<file path="src/rtl/dmem_arb_pkg.sv">
// Shared types and default sizing for the data-memory arbiter.
// Latency: n/a (types and constants only).
// Backpressure: n/a.
package dmem_arb_pkg;

    localparam int DEF_A          = 32;
    localparam int DEF_L          = 8;
    localparam int DEF_STARVE_MAX = 15;
    localparam int DEF_LOCK_MAX   = 16;

    typedef enum logic {
        IDLE_ARB  = 1'b0,
        HOST_LOCK = 1'b1
    } arb_state_t;

    typedef enum logic {
        OWN_CPU  = 1'b0,
        OWN_HOST = 1'b1
    } owner_t;

endpackage

</file>
<file path="src/rtl/dmem_arb_picker.sv">
// Grant selection between CPU and host; DMEM_ARB_RR_EN selects round-robin tie-break.
// Latency: purely combinational, grants valid in the request cycle.
// Backpressure: at most one grant per cycle; the loser simply sees gnt low and holds.
module dmem_arb_picker
    import dmem_arb_pkg::*;
(
    input  logic       arb_en,
    input  arb_state_t state,
    input  logic       cpu_req,
    input  logic       host_req,
    input  logic       cpu_first,
`ifdef DMEM_ARB_RR_EN
    input  owner_t     last_owner,
`else
    input  logic       starve_full,
`endif
    output logic       cpu_gnt,
    output logic       host_gnt
);

    logic host_wins_tie;

`ifdef DMEM_ARB_RR_EN
    // Round-robin: the side that did not win last time takes the tie.
    assign host_wins_tie = (last_owner == OWN_CPU);
`else
    // Fixed priority: host only takes a tie once it has waited long enough.
    assign host_wins_tie = starve_full;
`endif

    // Pick at most one winner; a locked host excludes the CPU entirely.
    always_comb begin
        cpu_gnt  = 1'b0;
        host_gnt = 1'b0;
        if (arb_en) begin
            if (state == HOST_LOCK) begin
                host_gnt = host_req;
            end else if (cpu_req && host_req) begin
                // cpu_first repays the CPU after a full-length host lock.
                if (!cpu_first && host_wins_tie) begin
                    host_gnt = 1'b1;
                end else begin
                    cpu_gnt = 1'b1;
                end
            end else begin
                cpu_gnt  = cpu_req;
                host_gnt = host_req;
            end
        end
    end

endmodule

</file>
<file path="src/rtl/dmem_arbiter.sv">
// Data-memory arbiter for CPU MEM stage and host loader; DMEM_ARB_RR_EN selects round-robin.
// Latency: grant and mem_* drive are combinational; read data returns with rvalid one cycle later.
// Backpressure: requesters hold until gnt; a locked host owns memory for up to LOCK_MAX beats.
module dmem_arbiter
    import dmem_arb_pkg::*;
#(
    parameter int A          = DEF_A,
    parameter int L          = DEF_L,
    parameter int STARVE_MAX = DEF_STARVE_MAX,
    parameter int LOCK_MAX   = DEF_LOCK_MAX
)
(
    input  logic         CLK,
    input  logic         RST,
    input  logic         cpu_req_i,
    input  logic         cpu_we_i,
    input  logic [A-1:0] cpu_addr_i,
    input  logic [L-1:0] cpu_wdata_i,
    output logic         cpu_gnt_o,
    output logic         cpu_rvalid_o,
    output logic [L-1:0] cpu_rdata_o,
    input  logic         host_req_i,
    input  logic         host_we_i,
    input  logic         host_lock_i,
    input  logic [A-1:0] host_addr_i,
    input  logic [L-1:0] host_wdata_i,
    output logic         host_gnt_o,
    output logic         host_rvalid_o,
    output logic [L-1:0] host_rdata_o,
    output logic [A-1:0] mem_address_o,
    output logic [L-1:0] mem_in_data_o,
    output logic         mem_WE_o,
    input  logic [L-1:0] mem_out_data_i
);

    localparam int            LW        = $clog2(LOCK_MAX + 1);
    localparam logic [LW-1:0] LOCK_LAST = LW'(LOCK_MAX);
    localparam logic [LW-1:0] LOCK_ONE  = LW'(1);

    arb_state_t    state, state_nxt;
    logic [LW-1:0] lock_cnt, lock_nxt;
    logic          cpu_first, cpu_first_nxt;
    logic          cpu_gnt, host_gnt;
    logic          cpu_rd_q, host_rd_q;
    logic [A-1:0]  addr_q;
    logic [L-1:0]  wdata_q;

`ifdef DMEM_ARB_RR_EN
    owner_t last_owner;

    // Remember the most recent winner for the round-robin tie-break; CPU goes first after reset.
    always_ff @(posedge CLK) begin
        if (!RST) begin
            last_owner <= OWN_HOST;
        end else if (cpu_gnt) begin
            last_owner <= OWN_CPU;
        end else if (host_gnt) begin
            last_owner <= OWN_HOST;
        end
    end
`else
    localparam int            SW          = $clog2(STARVE_MAX + 1);
    localparam logic [SW-1:0] STARVE_LAST = SW'(STARVE_MAX);

    logic [SW-1:0] starve_cnt;
    logic          starve_full;

    assign starve_full = (starve_cnt == STARVE_LAST);

    // Count cycles the host waits without a grant, saturating; any host grant clears it.
    always_ff @(posedge CLK) begin
        if (!RST) begin
            starve_cnt <= '0;
        end else if (host_gnt) begin
            starve_cnt <= '0;
        end else if (host_req_i && !starve_full) begin
            starve_cnt <= starve_cnt + 1'b1;
        end
    end
`endif

    dmem_arb_picker u_picker (
        .arb_en      (RST),
        .state       (state),
        .cpu_req     (cpu_req_i),
        .host_req    (host_req_i),
        .cpu_first   (cpu_first),
`ifdef DMEM_ARB_RR_EN
        .last_owner  (last_owner),
`else
        .starve_full (starve_full),
`endif
        .cpu_gnt     (cpu_gnt),
        .host_gnt    (host_gnt)
    );

    // Lock FSM: host lock entry, beat counting and the three exit conditions.
    always_comb begin
        state_nxt     = state;
        lock_nxt      = lock_cnt;
        cpu_first_nxt = cpu_first;
        if (cpu_first && (cpu_gnt || host_gnt)) begin
            cpu_first_nxt = 1'b0;
        end
        case (state)
            IDLE_ARB: begin
                if (host_gnt && host_lock_i) begin
                    if (LOCK_LAST <= LOCK_ONE) begin
                        // A one-beat lock is already exhausted by this grant.
                        cpu_first_nxt = 1'b1;
                    end else begin
                        state_nxt = HOST_LOCK;
                        lock_nxt  = LOCK_ONE;
                    end
                end
            end
            HOST_LOCK: begin
                if (!host_req_i) begin
                    state_nxt = IDLE_ARB;
                    lock_nxt  = '0;
                end else if (host_gnt) begin
                    lock_nxt = lock_cnt + 1'b1;
                    if (!host_lock_i) begin
                        state_nxt = IDLE_ARB;
                        lock_nxt  = '0;
                    end else if ((lock_cnt + 1'b1) == LOCK_LAST) begin
                        state_nxt     = IDLE_ARB;
                        lock_nxt      = '0;
                        cpu_first_nxt = 1'b1;
                    end
                end
            end
            default: begin
                state_nxt = IDLE_ARB;
                lock_nxt  = '0;
            end
        endcase
    end

    // FSM and lock bookkeeping registers.
    always_ff @(posedge CLK) begin
        if (!RST) begin
            state     <= IDLE_ARB;
            lock_cnt  <= '0;
            cpu_first <= 1'b0;
        end else begin
            state     <= state_nxt;
            lock_cnt  <= lock_nxt;
            cpu_first <= cpu_first_nxt;
        end
    end

    // Track which requester owns the read data returning next cycle; writes return nothing.
    always_ff @(posedge CLK) begin
        if (!RST) begin
            cpu_rd_q  <= 1'b0;
            host_rd_q <= 1'b0;
        end else begin
            cpu_rd_q  <= cpu_gnt && !cpu_we_i;
            host_rd_q <= host_gnt && !host_we_i;
        end
    end

    // Hold the last driven address/data so the memory bus is quiet between beats.
    always_ff @(posedge CLK) begin
        if (!RST) begin
            addr_q  <= '0;
            wdata_q <= '0;
        end else begin
            addr_q  <= mem_address_o;
            wdata_q <= mem_in_data_o;
        end
    end

    assign cpu_gnt_o  = cpu_gnt;
    assign host_gnt_o = host_gnt;

    assign mem_WE_o      = (cpu_gnt && cpu_we_i) || (host_gnt && host_we_i);
    assign mem_address_o = !RST     ? '0          :
                           cpu_gnt  ? cpu_addr_i  :
                           host_gnt ? host_addr_i : addr_q;
    assign mem_in_data_o = !RST     ? '0           :
                           cpu_gnt  ? cpu_wdata_i  :
                           host_gnt ? host_wdata_i : wdata_q;

    // Gating with RST drops a read that was in flight when reset arrived.
    assign cpu_rvalid_o  = cpu_rd_q && RST;
    assign host_rvalid_o = host_rd_q && RST;
    assign cpu_rdata_o   = cpu_rvalid_o  ? mem_out_data_i : '0;
    assign host_rdata_o  = host_rvalid_o ? mem_out_data_i : '0;

endmodule

</file>
<file path="config.mk">
export PLATFORM = asap7
export DESIGN_NAME = dmem_arbiter
export DESIGN_NICKNAME = d
export VERILOG_FILES = /design/src/rtl/dmem_arb_pkg.sv /design/src/rtl/dmem_arb_picker.sv /design/src/rtl/dmem_arbiter.sv
export SDC_FILE = /design/constraint.sdc
export NUM_CORES = 1
export LEC_CHECK = 0
export BUFFER_PORTS_ARGS = -buffer_cell BUFx4_ASAP7_75t_R
export CAP_MARGIN = 40
export CORE_ASPECT_RATIO = 0.5
export CORE_MARGIN = 0.5
export CORE_UTILIZATION = 52
export CORNER = TC
export DETAILED_ROUTE_END_ITERATION = 12
export PLACE_DENSITY_LB_ADDON = 0.08
export SYNTH_ARGS = -nofsm -noshare
export SYNTH_HDL_FRONTEND = slang
export SYNTH_SLANG_ARGS = --single-unit
export TNS_END_PERCENT = 30
</file>
<file path="constraint.sdc">
# times in ps, capacitances in fF
create_clock -name CLK -period 375 [get_ports CLK]
set_input_delay 75 -clock CLK [delete_from_list [all_inputs] [get_ports CLK]]
set_output_delay 75 -clock CLK [all_outputs]
set_load 3 [all_outputs]
</file>
==> metrics.txt <==
# TYPE chip_impl_metric gauge
chip_impl_metric{name="power_density",unit="nW/um^2"} 5874
chip_impl_metric{name="vias",unit=""} 4661
chip_impl_info{name="hold_path_class",value="input port to flip-flop"} 1
chip_impl_metric{name="tritoncts_num_sinks",unit=""} 53
chip_impl_metric{name="power.combinational.fraction",unit="%"} 37.7
chip_impl_metric{name="detail_route.vias_per_cell",unit=""} 7.283
chip_impl_metric{name="worst_case_setup_slack_after_placement",unit="ps"} 7.515
chip_impl_info{name="criticalPathCategory",value="flip-flop to output pin"} 1
chip_impl_metric{name="max_transition_viols_final",unit=""} 0
chip_impl_metric{name="power.clock.fraction",unit="%"} 23.4
chip_impl_metric{name="h-tree-depth",unit=""} 2
chip_impl_metric{name="setup_ws",unit="ps"} -39.33
chip_impl_info{name="timing.hold.worst.start",value="host_we_i"} 1
chip_impl_metric{name="num_antenna_cells",unit=""} 0
chip_impl_info{name="layout.cells.most_common",value="BUFx4"} 1
chip_impl_metric{name="wl_per_cell",unit="um"} 1.894
chip_impl_metric{name="synth_sequential_area_ratio",unit="%"} 26.28
chip_impl_metric{name="synth-seq-cells",unit=""} 53
chip_impl_metric{name="areaGrowthSynthToFinish",unit="%"} 39.07
chip_impl_metric{name="cts_max_path_bufs",unit=""} 2
chip_impl_info{name="failed_checks",value="setup timing"} 1
chip_impl_info{name="crit_path_end_kind",value="output pin"} 1
chip_impl_metric{name="static-leakage-power",unit="nW"} 79.08
chip_impl_metric{name="ys_types",unit=""} 24
chip_impl_metric{name="regToRegSetupSlack",unit="ps"} 111
chip_impl_info{name="cts_root_buf",value="BUFx4"} 1
chip_impl_info{name="worst_setup_path_start_kind",value="flip-flop"} 1
chip_impl_metric{name="clk_pin_slew_worst_paths",unit="ps"} 32
chip_impl_metric{name="crit_required",unit="ps"} 300
chip_impl_metric{name="slew_headroom",unit="%"} 66.86
chip_impl_metric{name="ios",unit=""} 156
chip_impl_metric{name="later_pin_clock_latency_in_the_skew_report",unit="ps"} 60
chip_impl_metric{name="port_buffers",unit=""} 155
chip_impl_metric{name="grt_util_all_layers",unit="%"} 10.70
chip_impl_info{name="final_cell_mix",value="BUFx4, OA31x2, AOI21x1"} 1
chip_impl_metric{name="power_switching_share",unit="%"} 30.45
chip_impl_metric{name="fin_crit",unit="ps"} 414.3
chip_impl_metric{name="ys.warnings.count",unit=""} 1
chip_impl_metric{name="seq_power_share",unit="%"} 38.9
chip_impl_metric{name="report.final.setup_viol",unit=""} 41
chip_impl_metric{name="layout_worst_path_cycle_share",unit="%"} 110.5
chip_impl_info{name="outcome",value="finished, violations left"} 1
chip_impl_info{name="worst_r2r_startpoint",value="starve_cnt[0]$_SDFFE_PP0P_"} 1
chip_impl_metric{name="largest_net_degree_at_the_start_of_global_routing",unit=""} 46
chip_impl_metric{name="yosys.area.top_type_share",unit="%"} 29.38
chip_impl_metric{name="detailed_place_hpwl",unit="um"} 891.5
chip_impl_metric{name="place_congestion",unit=""} 0.5633
chip_impl_metric{name="starting_utilization_of_the_core_area",unit="%"} 53.94
chip_impl_metric{name="die_width",unit="um"} 16.04
chip_impl_metric{name="setup-tns-final",unit="ps"} -1242
chip_impl_metric{name="drv.max_cap_violation_count",unit=""} 0
chip_impl_metric{name="first_global_vias",unit=""} 4496
chip_impl_metric{name="cp.arrival",unit="ps"} 339
chip_impl_metric{name="max_freq",unit="GHz"} 2.414
chip_impl_metric{name="design.die.area",unit="um^2"} 136.7
chip_impl_metric{name="peakVddDrop",unit="V"} 0.002140
chip_impl_metric{name="drtPass1Iterations",unit=""} 2
chip_impl_metric{name="drt_drc_violations_left",unit=""} 0
chip_impl_metric{name="mappedNetlistNets",unit=""} 521
chip_impl_info{name="tritoncts",value="built"} 1
chip_impl_metric{name="hold_bufs_inserted_after_cts",unit=""} 0
chip_impl_metric{name="postSynthCellCount",unit=""} 426
chip_impl_metric{name="critPathMaxFanout",unit=""} 9
chip_impl_metric{name="nFillCells",unit=""} 550
chip_impl_metric{name="synth.cell_area",unit="um^2"} 58.82
chip_impl_metric{name="internal_power",unit="W"} 0.0003341
chip_impl_info{name="worstSetupStartpoint",value="starve_cnt[0]$_SDFFE_PP0P_"} 1
chip_impl_info{name="synth_top_area_cell",value="OA31x2"} 1
chip_impl_metric{name="final_antenna_net_count",unit=""} 0
chip_impl_metric{name="totalWireLength",unit="um"} 1212
chip_impl_metric{name="fin_worst_skew",unit="ps"} 3.880
chip_impl_info{name="ys_dominant_reg_cell",value="DFFHQNx1"} 1
chip_impl_metric{name="postSynth.asyncResetShare",unit="%"} 0
chip_impl_metric{name="grt-ovfl-total",unit=""} 0
chip_impl_metric{name="layout-drive-gt1-share",unit="%"} 53.41
chip_impl_metric{name="postSynthAreaPerCell",unit="um^2"} 0.1381
chip_impl_metric{name="floorplan.die.height",unit="um"} 8.520
chip_impl_metric{name="row_count",unit=""} 27
chip_impl_metric{name="timing.final.hold_violations",unit=""} 0
chip_impl_metric{name="grt_first_pass_wirelength",unit="um"} 1905
chip_impl_metric{name="num-nets-final",unit=""} 680
chip_impl_metric{name="numCtsBuffers",unit=""} 5
chip_impl_info{name="synth_area_leaders",value="OA31x2, DFFHQNx1, AOI21x1, AND3x1, INVx1"} 1
chip_impl_metric{name="first_iter_violations",unit=""} 79
chip_impl_metric{name="p_switching",unit="W"} 0.0001463
chip_impl_info{name="rsz0062_at_grt",value="true"} 1
chip_impl_metric{name="core-area",unit="um^2"} 109.0
chip_impl_metric{name="worst-slew-pin-transition",unit="ps"} 106.0
## worst paths after layout
kind | end | depth (start not counted)
max | mem_address_o[6] | 7
min | host_rd_q$_SDFF_PN0_ | 3
max reg2reg | addr_q[12]$_SDFF_PN0_ | 6
min reg2reg | cpu_first$_SDFF_PN0_ | 2
## metal layers
layer | up-vias | GRT usage (%) | wire, um | part of all wire [%]
M5 | 0 | 2.311 | 51 | 4.2
M7 | - | 0 | 0 | 0
M1 | 1869 | - | - | -
M2 | 2432 | 23.38 | 465 | 38
M6 | 0 | 0 | 0 | 0
M4 | 97 | 4.870 | 120 | 9.9
M3 | 263 | 21.11 | 574 | 47
## cell type report
class                   instances  area, um^2  share of cell area (%)
well taps                      54       1.575                   1.925
repair buffers                193       23.21                   28.38
multi-input cells             277       38.01                   46.47
clock buffers                   6      0.9477                   1.159
clock inverters                 2      0.1750                  0.2139
inverters                      55       2.420                   2.959
flip-flops and latches         53       15.45                   18.89
## cell families after synthesis
kind of cell / share of synthesized area [%]
AND/OR/NAND/NOR: 14.06
AO/OA/AOI/OAI: 50.15
flip-flops: 26.28
buffers and inverters: 9.519
## power groups by stage
| stage | logic [W] | clock network, W | registers, W |
|---|---|---|---|
| after floorplan | 0.000105 | 0 | 0.000193 |
| after global placement | 0.000163 | 0 | 0.000194 |
| after detailed placement | 0.000163 | 0 | 0.000194 |
| after CTS | 0.000179 | 0.000114 | 0.000187 |
| after global routing | 0.000187 | 0.000117 | 0.000187 |
| final | 0.000181 | 0.000113 | 0.000187 |
## per-stage QoR
stage	power [W]	util (%)	hold slack, ps	std cells	area [um^2]
after floorplan	0.0002980	-	63.48	426	58.82
after global placement	0.0003564	70.24	66.95	622	76.59
after detailed placement	0.0003571	70.24	65.83	622	76.59
after CTS	0.0004794	74.49	36.19	639	81.23
after global routing	0.0004923	75.01	35.37	640	81.79
final	0.0004805	75.01	36.78	640	81.79
## Yosys cell counts, drive strengths merged (2+ instances only)
library cell	number
OA21	8
OA31	79
NAND2	4
OA211	6
OR4	4
DFFHQN	53
AOI21	79
OAI21	3
AO221	2
AO21	2
AO32	4
BUF	41
AND3	63
OR3	8
AND2	7
INV	55
NOR2	3
## flip-flops by register name, summed over array words and instances, names as in the netlist
register	flops
state	1
lock_cnt	5
cpu_first	1
starve_cnt	4
wdata_q	8
addr_q	32
cpu_rd_q	1
host_rd_q	1
## timing repair
item                                   CTS  global route
setup endpoints to repair               42            42
endpoints found under the hold margin    0             0
pin swaps                               17             8
gates resized for setup                 69            22
cloned                                   5             0
setup buffers                            4             1
## critical path: stages, from the launching register on
cell and delay (ps):
DFFHQNx1 60, OR4x1 50, OA31x2 38, BUFx12f 25, BUFx6f 27, AOI21x1 15
OA31x2 31, BUFx4 26
Note: power is estimated with default switching activity, not from simulation.
